[src/rtl/tex_v_stepper.sv]
//------------------------------------------------------------------------------
// tex_v_stepper : per-column texture row generator feeding the wall texture ROM
// Rev 1.0 - initial release
//------------------------------------------------------------------------------
`default_nettype none

module tex_v_stepper #(
    parameter int SCREEN_H    = 480,
    parameter int HEIGHT_BITS = 10,
    parameter int FRAC        = 12,
    parameter int TEX_BITS    = 6
) (
    input  logic                   clk,
    input  logic                   reset_n,
    input  logic                   start,
    input  logic [HEIGHT_BITS-1:0] height,
    input  logic                   side,
    input  logic [TEX_BITS-1:0]    col,
    input  logic                   adv,
    output logic                   ready,
    output logic                   wall_active,
    output logic                   tex_side,
    output logic [TEX_BITS-1:0]    tex_col,
    output logic [TEX_BITS-1:0]    tex_row,
    output logic                   done
);

    localparam int STEP_W  = TEX_BITS + FRAC + 1;
    localparam int DIV_CYC = STEP_W;
    localparam int MUL_CYC = HEIGHT_BITS;
    localparam int Y_W     = $clog2(SCREEN_H + 1);
    localparam int CW      = $clog2(DIV_CYC + 1);
    localparam int GW      = ((HEIGHT_BITS > Y_W) ? HEIGHT_BITS : Y_W) + 1;

    localparam logic [CW-1:0]     c_DIV_LAST = CW'(DIV_CYC - 1);
    localparam logic [CW-1:0]     c_MUL_LAST = CW'(MUL_CYC - 1);
    localparam logic [Y_W-1:0]    c_Y_LAST   = Y_W'(SCREEN_H - 1);
    localparam logic [GW-1:0]     c_SCREEN_H = GW'(SCREEN_H);
    localparam logic [STEP_W-1:0] c_DIVIDEND = {1'b1, {(STEP_W-1){1'b0}}};

    typedef enum logic [1:0] {
        S_IDLE = 2'd0,
        S_DIV  = 2'd1,
        S_MUL  = 2'd2,
        S_RUN  = 2'd3
    } state_t;

    state_t                 r_state;
    state_t                 w_state_nxt;

    logic [HEIGHT_BITS-1:0] r_height;
    logic                   r_side;
    logic [TEX_BITS-1:0]    r_col;
    logic [STEP_W-1:0]      r_step;
    logic [HEIGHT_BITS-1:0] r_rem;
    logic [STEP_W-1:0]      r_acc;
    logic [GW-1:0]          r_skip;
    logic [CW-1:0]          r_cnt;
    logic [Y_W-1:0]         r_y;
    logic                   r_done;

    logic [GW-1:0]          w_in_ext;
    logic [GW-1:0]          w_skip;
    logic [GW-1:0]          w_h_ext;
    logic [GW-1:0]          w_top;
    logic [GW-1:0]          w_vis;
    logic [GW-1:0]          w_end;
    logic [GW-1:0]          w_y_ext;
    logic [HEIGHT_BITS:0]   w_trial;
    logic                   w_div_ge;
    logic [HEIGHT_BITS-1:0] w_rem_nxt;
    logic [STEP_W-1:0]      w_quo_nxt;
    logic [STEP_W-1:0]      w_mul_add;
    logic                   w_active;
    logic                   w_accept;
    logic                   w_last_adv;

    // Start-row clipping offset for walls taller than the screen.
    assign w_in_ext = {{(GW-HEIGHT_BITS){1'b0}}, height};
    assign w_skip   = (w_in_ext > c_SCREEN_H) ? ((w_in_ext - c_SCREEN_H) >> 1) : '0;

    assign w_h_ext  = {{(GW-HEIGHT_BITS){1'b0}}, r_height};
    assign w_top    = (w_h_ext < c_SCREEN_H) ? ((c_SCREEN_H - w_h_ext) >> 1) : '0;
    assign w_vis    = (w_h_ext < c_SCREEN_H) ? w_h_ext : c_SCREEN_H;
    assign w_end    = w_top + w_vis;
    assign w_y_ext  = {{(GW-Y_W){1'b0}}, r_y};

    // One restoring-division step: the dividend bits sit in r_step's MSBs and
    // are displaced by quotient bits as they are consumed.
    assign w_trial   = {r_rem, r_step[STEP_W-1]};
    assign w_div_ge  = (w_trial >= {1'b0, r_height});
    assign w_rem_nxt = w_div_ge ? (w_trial[HEIGHT_BITS-1:0] - r_height) : w_trial[HEIGHT_BITS-1:0];
    assign w_quo_nxt = {r_step[STEP_W-2:0], w_div_ge};

    assign w_mul_add = r_skip[HEIGHT_BITS-1] ? r_step : '0;

    assign w_active   = (r_state == S_RUN) && (r_height != '0) &&
                        (w_y_ext >= w_top) && (w_y_ext < w_end);
    assign w_accept   = (r_state == S_IDLE) && start;
    assign w_last_adv = (r_state == S_RUN) && adv && (r_y == c_Y_LAST);

    always_ff @(posedge clk or negedge reset_n) begin
        if (!reset_n) begin
            r_state <= S_IDLE;
        end else begin
            r_state <= w_state_nxt;
        end
    end

    always_comb begin
        w_state_nxt = r_state;
        ready       = 1'b0;
        unique case (r_state)
            S_IDLE: begin
                ready = 1'b1;
                if (start) begin
                    w_state_nxt = S_DIV;
                end
            end
            S_DIV: begin
                if (r_cnt == c_DIV_LAST) begin
                    w_state_nxt = S_MUL;
                end
            end
            S_MUL: begin
                if (r_cnt == c_MUL_LAST) begin
                    w_state_nxt = S_RUN;
                end
            end
            S_RUN: begin
                if (w_last_adv) begin
                    w_state_nxt = S_IDLE;
                end
            end
            default: w_state_nxt = S_IDLE;
        endcase
    end

    always_ff @(posedge clk or negedge reset_n) begin
        if (!reset_n) begin
            r_height <= '0;
            r_side   <= 1'b0;
            r_col    <= '0;
            r_step   <= '0;
            r_rem    <= '0;
            r_acc    <= '0;
            r_skip   <= '0;
            r_cnt    <= '0;
            r_y      <= '0;
            r_done   <= 1'b0;
        end else begin
            r_done <= 1'b0;
            unique case (r_state)
                S_IDLE: begin
                    if (w_accept) begin
                        r_height <= height;
                        r_side   <= side;
                        r_col    <= col;
                        r_step   <= c_DIVIDEND;
                        r_rem    <= '0;
                        r_acc    <= '0;
                        r_skip   <= w_skip;
                        r_cnt    <= '0;
                        r_y      <= '0;
                    end
                end
                S_DIV: begin
                    r_rem <= w_rem_nxt;
                    if (r_cnt == c_DIV_LAST) begin
                        r_cnt  <= '0;
                        r_step <= (r_height == '0) ? '0 : w_quo_nxt;
                    end else begin
                        r_cnt  <= r_cnt + CW'(1);
                        r_step <= w_quo_nxt;
                    end
                end
                S_MUL: begin
                    r_acc  <= {r_acc[STEP_W-2:0], 1'b0} + w_mul_add;
                    r_skip <= r_skip << 1;
                    r_cnt  <= r_cnt + CW'(1);
                end
                S_RUN: begin
                    if (adv) begin
                        r_y <= r_y + Y_W'(1);
                        if (w_active) begin
                            r_acc <= r_acc + r_step;
                        end
                        if (r_y == c_Y_LAST) begin
                            r_done <= 1'b1;
                        end
                    end
                end
                default: ;
            endcase
        end
    end

    assign wall_active = w_active;
    assign tex_side    = r_side;
    assign tex_col     = r_col;
    assign tex_row     = w_active ? r_acc[FRAC+TEX_BITS-1:FRAC] : '0;
    assign done        = r_done;

endmodule

`default_nettype wire

[config.mk]
export PLATFORM = asap7
export DESIGN_NAME = tex_v_stepper
export DESIGN_NICKNAME = d
export VERILOG_FILES = /design/src/rtl/tex_v_stepper.sv
export SDC_FILE = /design/constraint.sdc
export NUM_CORES = 1
export LEC_CHECK = 0
export ABC_AREA = 1
export BUFFER_PORTS_ARGS = -buffer_cell BUFx2_ASAP7_75t_R
export CORE_ASPECT_RATIO = 0.7
export CORE_MARGIN = 1.2
export CORE_UTILIZATION = 30
export CORNER = TC
export DETAILED_ROUTE_END_ITERATION = 12
export PLACE_DENSITY = 0.51
export REMOVE_ABC_BUFFERS = 1
export SYNTH_ARGS = -nofsm -noshare
export SYNTH_HDL_FRONTEND = slang
export SYNTH_SLANG_ARGS = --single-unit
[constraint.sdc]
# times in ps, capacitances in fF
create_clock -name clk -period 490 [get_ports clk]
set_input_delay 73.5 -clock clk [delete_from_list [all_inputs] [get_ports clk]]
set_output_delay 73.5 -clock clk [all_outputs]
set_load 1 [all_outputs]
==> flow_summary.yaml, run 1 <==
global_route:
  grt_max_degree: 65
  grt_pass1_wl_um: 4440
  grt_remaining_overflow: 0
  gr-usage-m3_pct: 11.0
  grt_pass1_vias: 8097
  grt_use_m4_pct: 1.85
  grt_busiest_layer: "M2"
  track_usage_pct: 6.94
  gr-usage-m2_pct: 20.2
die:
  io_pins: 37
  fp.dieArea_um2: 506
  die_w_um: 26.4
  rows: 61
  start_util_pct: 30.6
  core_area_um2: 394
  die_h_um: 19.2
worst_setup_path:
  slowest_delay_ps: 72
  crit_buf_inv: 3
  critPathRequiredTime_ps: 417
  endpoint_kind: "output port"
  cpMostUsedCell: "OAI21x1"
  crit_fanout: 7
  critPathKind: "reg -> out"
  cp_data_arrival_time_ps: 451
  cp-start-kind: "register"
  crit_family: "simple AND/OR/NAND/NOR gates"
  cpMaxStageDelayCell: "DFFASRHQNx1"
  path_cells: "OAI21x1 > BUFx3 > AND2x2 > AOI21x1 > AOI21x1 > OAI21x1 > XOR2x2 > NOR2x1 > INVx1 > NAND2x1 > OAI21x1 > NAND2x2 > AND3x1 > BUFx2"
timing:
  fin_ws_ps: -34.1
  period_share_pct: 107
  max_freq_mhz: 1910
  finClkSkew_ps: 3.90
  worst-slew-pin-transition_ps: 232
  slew_headroom_pct: 27.6
  period_needed_ps: 524
  drv_slew: 0
  finalSetupViolCount: 7
  finalHoldViolations: 0
  grt_setup_unrepaired: "true"
cts:
  cts-hold-fix-buffers: 0
  htreeDepth: 3
  cts_root_buffer: "BUFx8"
  clk_pin_slew_ps: 19
  cts_tree: "done"
  cts_buffer_depth: 2
  clock_latency_ps: 58
  cts.sinks: 91
  cts_inserted_buffers: 9
route:
  num_vias: 9203
  ant_nets: 0
  dr.pass1.iters: 4
  routed_wl_um: 2860
  wl_m3_um: 1140
  wl_per_cell_um: 2.21
  avgViaCountPerCell: 7.12
  dr_wl_m4_um: 248
  routedLengthm2_um: 1420
  initialDrtViolationCount: 162
  drc: 0
synth:
  syn_inst: 981
  avgSynthCellArea_um2: 0.123
  synthesis.area_um2: 121
  synth_flop_cell: "DFFASRHQNx1"
  ys_warn_count: 1
  synthArstFlopShare_pct: 100
  yosys.cell_types.count: 43
  ys_seq_elements: 91
  synth-seq-area-share_pct: 28.6
worst_hold_path:
  worst_hold_path_type: "in -> reg"
finish:
  finalNetCount: 1192
  fin_area_um2: 139
  most-common-layout-cells: "INVx1, NOR2x1, DFFASRHQNx1, TIEHIx1, BUFx3"
  layout-drive-gt1-share_pct: 24.6
  area_growth_syn_to_layout_pct: 14.8
  antenna_cells: 0
  mostFrequentLayoutCell: "INVx1"
place:
  placed_cell_area_um2: 132
  dpl_worst_slack_ps: 4.64
  gp_congestion: 0.559
  dpl.hpwl_um: 2220
  io_buffer_count: 36
pwr:
  p_leak_nw: 105
  powerDensity_nw_per_um2: 15300
  peakVddDrop_mv: 3.78
run:
  cap_violations: 0
outcome:
  outcome: "finished, violations left"
  failed_checks: "setup timing"
[worst paths after layout]
| kind | startpoint | endpoint | slack (ps) | cells after the start |
|---|---|---|---|---|
| worst max-delay path | r_height[9] | tex_row[0] | -34 | 14 |
| worst min-delay path | col[1] | tex_col[1] | 34 | 2 |
| worst max register to register | r_height[0] | r_rem[2] | 8 | 17 |
| worst min register to register | r_skip[5] | r_skip[5] | 59 | 1 |
| max in group asynchronous | reset_n | r_y[8] | 313 | 2 |
| min in group asynchronous | reset_n | r_acc[5] | 47 | 1 |
[power breakdown]
part           switching [W]  internal, W
clock              0.0000860    0.0000922
combinational       0.000846     0.000678
sequential          0.000105     0.000316
total                0.00104      0.00109
[area by class of cell]
class	count	area, um2
clock buffer	12	2.19
clock inverter	4	0.350
timing repair buffer	119	10.5
multi-input combinational	695	76.5
tie	91	3.98
tap	122	3.56
sequential	91	34.5
inverter	159	7.04
fill	1963	255
[state kept, by name, indices dropped and copies added (netlist names), 2 cells and up]
register  flops
r_acc        18
r_cnt         5
r_height     10
r_rem        10
r_skip       10
r_state       2
r_step       19
r_y           9
tex_col       6
[stage by stage]
stage / std cells / power [W] / TNS, ps / hold WS (ps) / util, %
2_1_floorplan: 1036 / 0.00158 / -1118 / 52.3 / -
3_3_place_gp: 1235 / 0.00183 / 0 / 58.6 / 33.4
3_5_place_dp: 1235 / 0.00183 / 0 / 58.1 / 33.4
4_1_cts: 1277 / 0.00209 / -242 / 29.5 / 34.8
5_1_grt: 1293 / 0.00223 / -464 / 29.0 / 35.2
6_report: 1293 / 0.00212 / -217 / 33.9 / 35.2
[worst register-to-register path, stage by stage (launching register included)]
cell         delay, ps
DFFASRHQNx1         69
BUFx3               27
BUFx6f              18
OR2x2               23
FAx1                29
FAx1                30
INVx1               17
OR2x2               29
AOI22x1             18
AO21x1              21
AND2x2              22
AO21x1              22
OAI21x1             16
OAI21x1             22
NOR2x1              25
BUFx3               33
AO21x1              27
OAI22x1             14
[repair_timing]
action | CTS | global route
pin swaps | 29 | 24
resized for setup | 13 | 4
hold endpoints to repair | 0 | 0
endpoints found under the setup margin | 7 | 35
setup buffers | 26 | 16
[routing by layer]
| metal | part of all wire [%] | vias to the layer above |
|---|---|---|
| M1 | - | 3517 |
| M2 | 50 | 5234 |
| M3 | 40 | 416 |
| M4 | 8.7 | 36 |
| M5 | 1.5 | 0 |
| M6 | 0 | 0 |
| M7 | 0 | - |
[cells in the mapped netlist (22+ instances only)]
cell,count,share of area (%)
AO21x1,79,5.7
DFFASRHQNx1,91,29
NAND2x1,85,6.2
BUFx2,27,1.6
XOR2x2,40,5.3
INVx1,155,5.6
OAI21x1,81,7.8
AO22x1,24,2.6
AND2x2,43,3.1
AND3x1,34,2.5
NOR2x1,95,6.9
AOI21x1,51,4.9
OA21x2,22,1.9
NAND3x1,26,3.5
[logic make-up after synthesis]
logic type / count (synthesis) / share of synthesized area [%]
and+or+nand+nor: 327 / 26.1
xor gates and xnor gates: 54 / 7.18
other: 1 / 0.0362
DFF: 91 / 28.6
AOI/OAI and AO/OA: 305 / 28.5
adders and majority gates: 9 / 1.28
buffers and inverters: 194 / 8.34
Note: power is estimated with default switching activity, not from simulation.
==> run 2, diff against run 1 <==
--- a/config.mk
+++ b/config.mk
@@ -6,13 +6,13 @@
 export NUM_CORES = 1
 export LEC_CHECK = 0
 export ABC_AREA = 1
-export BUFFER_PORTS_ARGS = -buffer_cell BUFx2_ASAP7_75t_R
+export BUFFER_PORTS_ARGS = -buffer_cell BUFx4_ASAP7_75t_R
 export CORE_ASPECT_RATIO = 0.7
 export CORE_MARGIN = 1.2
-export CORE_UTILIZATION = 30
+export CORE_UTILIZATION = 45
 export CORNER = TC
 export DETAILED_ROUTE_END_ITERATION = 12
-export PLACE_DENSITY = 0.51
+export PLACE_DENSITY = 0.69
 export REMOVE_ABC_BUFFERS = 1
 export SYNTH_ARGS = -nofsm -noshare
 export SYNTH_HDL_FRONTEND = slang
==> flow_summary.yaml, run 2 (same netlist as run 1, synthesis figures left out) <==
timing:
  slew_headroom_pct: 24.1
  period_share_pct: 110
  holdWs_ps: 23.5
  period_needed_ps: 541
  finalHoldViolations: 0
  finClkSkew_ps: 5.74
  grt_setup_unrepaired: "true"
  worst-slew-pin-transition_ps: 243
  finalSetupViolCount: 7
  max_freq_mhz: 1850
  drv_slew: 0
  fin_ws_ps: -51.1
cts:
  cts_inserted_buffers: 9
  cts.sinks: 91
  cts-hold-fix-buffers: 0
  cts_root_buffer: "BUFx4"
  clk_pin_slew_ps: 31
  clock_latency_ps: 70
  cts_buffer_depth: 2
  htreeDepth: 3
  cts_tree: "done"
finish:
  fill_cells: 1444
  area_growth_syn_to_layout_pct: 14.6
  most-common-layout-cells: "INVx1, NOR2x1, DFFASRHQNx1, TIEHIx1, NAND2x1"
  reg_top3: "r_step: 19 flops, r_acc: 18 flops"
  regMostFlops: "r_step"
  mostFrequentLayoutCell: "INVx1"
  fin_area_um2: 138
  largest_reg_flops: 19
  multi_input_area_um2: 76.5
  layout-drive-gt1-share_pct: 24.2
  regArea_um2: 34.5
  antenna_cells: 0
  finalNetCount: 1189
route:
  avgViaCountPerCell: 7.21
  routed_wl_um: 2600
  drc: 0
  ant_nets: 0
  wl_per_cell_um: 2.05
  num_vias: 9137
  dr.pass1.iters: 4
  initialDrtViolationCount: 229
die:
  die_w_um: 22.0
  rows: 50
  core_area_um2: 263
  start_util_pct: 45.9
  io_pins: 37
  die_h_um: 16.1
  fp.dieArea_um2: 354
run:
  cap_violations: 0
global_route:
  track_usage_pct: 8.94
  grt_remaining_overflow: 0
  grt_pass1_vias: 8068
  grt_pass1_wl_um: 4120
  grt_max_degree: 76
place:
  dpl.hpwl_um: 1980
  gp_congestion: 0.571
  io_buffer_count: 36
  placed_cell_area_um2: 132
pwr:
  peakVddDrop_mv: 5.08
  p_leak_nw: 106
  powerDensity_nw_per_um2: 15000
worst_setup_path:
  cpMaxStageDelayCell: "DFFASRHQNx1"
  endpoint_kind: "output port"
  path_cells: "NAND2x2 > BUFx3 > OAI21x1 > NAND2x1 > NOR2x1 > AOI21x1 > OAI21x1 > XOR2x2 > NOR2x1 > INVx1 > NAND2x1 > OAI21x1 > NAND2x2 > AND3x1 > BUFx4f"
  cp_data_arrival_time_ps: 468
  crit_fanout: 7
  cp-start-kind: "register"
  critPathKind: "reg -> out"
  cpMostUsedCell: "OAI21x1"
  critPathRequiredTime_ps: 417
  slowest_delay_ps: 75
outcome:
  outcome: "finished, violations left"
  failed_checks: "setup timing"
worst_hold_path:
  worst_hold_path_type: "in -> async"
[run 2: layout make-up]
| cell class | instances | share of cell area (%) |
|---|---|---|
| Tie cell | 91 | 2.88 |
| Clock buffer | 12 | 1.01 |
| Clock inverter | 4 | 0.485 |
| Timing Repair Buffer | 116 | 8.17 |
| Tap cell | 100 | 2.11 |
| Sequential cell | 91 | 24.9 |
| Inverter | 159 | 5.08 |
| Multi-Input combinational cell | 695 | 55.3 |
[run 2: power by group]
part,switching (W),internal (W)
Sequential,0.000103,0.000314
Clock,0.0000866,0.0000582
Combinational,0.000841,0.000673
Total,0.00103,0.00105
[run 2: worst max-delay path: cells and delay by family (launching register included)]
family | cells | cell delay [ps]
DFF | 1 | 75
xor gates and xnor gates | 1 | 35
and+or+nand+nor | 7 | 158
buffers and inverters | 3 | 57
AOI/OAI and AO/OA | 4 | 70
[run 2: layer usage]
| metal | vias to the layer above | global-route usage, % | wire [um] |
|---|---|---|---|
| M5 | 0 | 1.17 | 27 |
| M6 | 0 | 0 | 0 |
| M3 | 520 | 15.4 | 1130 |
| M4 | 27 | 1.98 | 320 |
| M2 | 5080 | 25.3 | 1120 |
| M1 | 3510 | - | - |
| M7 | - | 0 | 0 |
[run 2: worst paths after layout]
path / to / cells after the start / slack [ps] / startpoint
max: tex_row[4] / 15 / -51 / r_height[1]
min: r_y[4] / 1 / 23 / reset_n
max reg2reg: r_acc[5] / 18 / 4 / r_height[1]
min reg2reg: r_skip[5] / 1 / 57 / r_skip[5]
max in group asynchronous: r_state[0] / 2 / 359 / reset_n
min in group clk: tex_col[1] / 2 / 25 / col[1]
[run 2: stage by stage]
step	worst slack, ps	util (%)	total power [W]	cells	setup TNS, ps
floorplan	-48.7	-	0.00158	1036	-1118
global placement	14.4	50.2	0.00182	1215	0
detailed placement	3.85	50.2	0.00183	1215	0
CTS	-54.0	52.0	0.00203	1254	-367
global route	-71.3	52.5	0.00216	1268	-659
finish	-51.1	52.5	0.00208	1268	-339
[run 2: repair_timing]
action / CTS / global route
gates resized for setup: 10 / 7
pin swaps: 36 / 16
endpoints found under the setup margin: 7 / 34
setup buffers: 23 / 14
==> run 3, diff against run 2 <==
--- a/config.mk
+++ b/config.mk
@@ -17,3 +17,4 @@
 export SYNTH_ARGS = -nofsm -noshare
 export SYNTH_HDL_FRONTEND = slang
 export SYNTH_SLANG_ARGS = --single-unit
+export TNS_END_PERCENT = 30
==> flow_summary.yaml, run 3 (same netlist as run 1, synthesis figures left out) <==
outcome:
  outcome: "finished, violations left"
  failed_checks: "setup timing"
route:
  avgViaCountPerCell: 7.15
  ant_nets: 0
  drc: 0
  dr.pass1.iters: 4
  routed_wl_um: 2590
  num_vias: 9065
  wl_per_cell_um: 2.04
  initialDrtViolationCount: 205
global_route:
  grt_max_degree: 76
  gr-usage-m3_pct: 15.4
  grt_pass1_vias: 8068
  gr-usage-m2_pct: 25.3
  grt_busiest_layer: "M2"
  track_usage_pct: 8.94
  grt_use_m4_pct: 1.98
  grt_pass1_wl_um: 4120
  grt_remaining_overflow: 0
pwr:
  powerDensity_nw_per_um2: 15000
  p_leak_nw: 106
  peakVddDrop_mv: 5.09
timing:
  finalSetupViolCount: 7
  period_share_pct: 110
  period_needed_ps: 541
  grt_setup_unrepaired: "true"
  worst-slew-pin-transition_ps: 247
  drv_slew: 0
  finalHoldViolations: 0
  max_freq_mhz: 1850
  fin_ws_ps: -51.3
  finClkSkew_ps: 5.76
  slew_headroom_pct: 22.9
worst_setup_path:
  crit_family: "simple AND/OR/NAND/NOR gates"
  critPathKind: "reg -> out"
  endpoint_kind: "output port"
  slowest_delay_ps: 75
  path_cells: "NAND2x2 > BUFx3 > OAI21x1 > NAND2x1 > NOR2x1 > AOI21x1 > OAI21x1 > XOR2x2 > NOR2x1 > INVx1 > NAND2x1 > OAI21x1 > NAND2x2 > AND3x1 > BUFx4f"
  cp_data_arrival_time_ps: 468
  crit_buf_inv: 3
  critPathRequiredTime_ps: 417
  cpMostUsedCell: "OAI21x1"
  rrSetupSlack_ps: 3
  crit_fanout: 7
  cp-start-kind: "register"
  cpMaxStageDelayCell: "DFFASRHQNx1"
finish:
  area_growth_syn_to_layout_pct: 14.5
  finalNetCount: 1188
  regMostFlops: "r_step"
  fin_area_um2: 138
  largest_reg_flops: 19
  reg_top3: "r_step: 19 flops, r_acc: 18 flops"
  fill_cells: 1443
  final_util_pct: 52.5
  most-common-layout-cells: "INVx1, NOR2x1, DFFASRHQNx1, TIEHIx1, NAND2x1"
  layout-drive-gt1-share_pct: 24.2
  antenna_cells: 0
  mostFrequentLayoutCell: "INVx1"
die:
  fp.dieArea_um2: 354
  rows: 50
  die_w_um: 22.0
  die_h_um: 16.1
  start_util_pct: 45.9
  core_area_um2: 263
  io_pins: 37
place:
  gp_congestion: 0.571
  dpl.hpwl_um: 1980
  io_buffer_count: 36
  placed_cell_area_um2: 132
run:
  cap_violations: 0
cts:
  cts_tree: "done"
  cts_buffer_depth: 2
  clock_latency_ps: 70
  htreeDepth: 3
  cts.sinks: 91
  cts_inserted_buffers: 9
  cts-hold-fix-buffers: 0
  cts_root_buffer: "BUFx4"
  clk_pin_slew_ps: 31
worst_hold_path:
  worst_hold_path_type: "in -> async"
run 3: cell types whose count changed in the layout (fill, tap and decap cells not counted), sizes merged:
cell / change
BUF: -1
run 3: area by class of cell:
type,instances,area [um2],share of cell area [%]
Tie cell,91,3.98,2.88
Tap cell,100,2.92,2.11
Inverter,159,7.03,5.09
Sequential cell,91,34.5,25.0
Multi-Input combinational cell,695,76.5,55.3
Timing Repair Buffer,115,11.2,8.11
Clock buffer,12,1.40,1.01
Clock inverter,4,0.671,0.485
run 3: metal layers:
metal	vias up	wire length [um]
M7	-	0
M2	5014	1130
M5	0	26
M4	31	307
M3	511	1120
M6	0	0
M1	3509	-
run 3: per-stage QoR:
| step | setup TNS, ps | hold WS (ps) | power [W] | std cells | worst slack [ps] |
|---|---|---|---|---|---|
| floorplan | -1118 | 52.3 | 0.00158 | 1036 | -48.7 |
| global placement | 0 | 58.0 | 0.00182 | 1215 | 14.4 |
| detailed placement | 0 | 58.4 | 0.00183 | 1215 | 3.85 |
| CTS | -367 | 25.0 | 0.00203 | 1254 | -54.0 |
| global route | -650 | 20.8 | 0.00216 | 1267 | -71.0 |
| finish | -340 | 23.3 | 0.00207 | 1267 | -51.3 |
run 3: report_power, final:
part / switching (W) / internal (W) / total (W)
logic: 0.000841 / 0.000671 / 0.00151
registers: 0.000103 / 0.000314 / 0.000418
clock network: 0.0000862 / 0.0000582 / 0.000144
run 3: path summary, 6_finish.rpt:
check	from	endpoint	cells past startpoint
setup / recovery	r_height[1]	tex_row[4]	15
hold / removal	reset_n	r_y[4]	1
setup reg to reg	r_height[1]	r_acc[5]	18
hold reg to reg	r_skip[5]	r_skip[5]	1
max in group asynchronous	reset_n	r_cnt[2]	2
min in group clk	col[1]	tex_col[1]	2
run 3: timing repair:
item	4_1_cts	5_1_grt
pin swaps	36	14
setup buffers	23	13
gates resized for setup	10	7
setup endpoints to repair	7	34
cloned	0	0
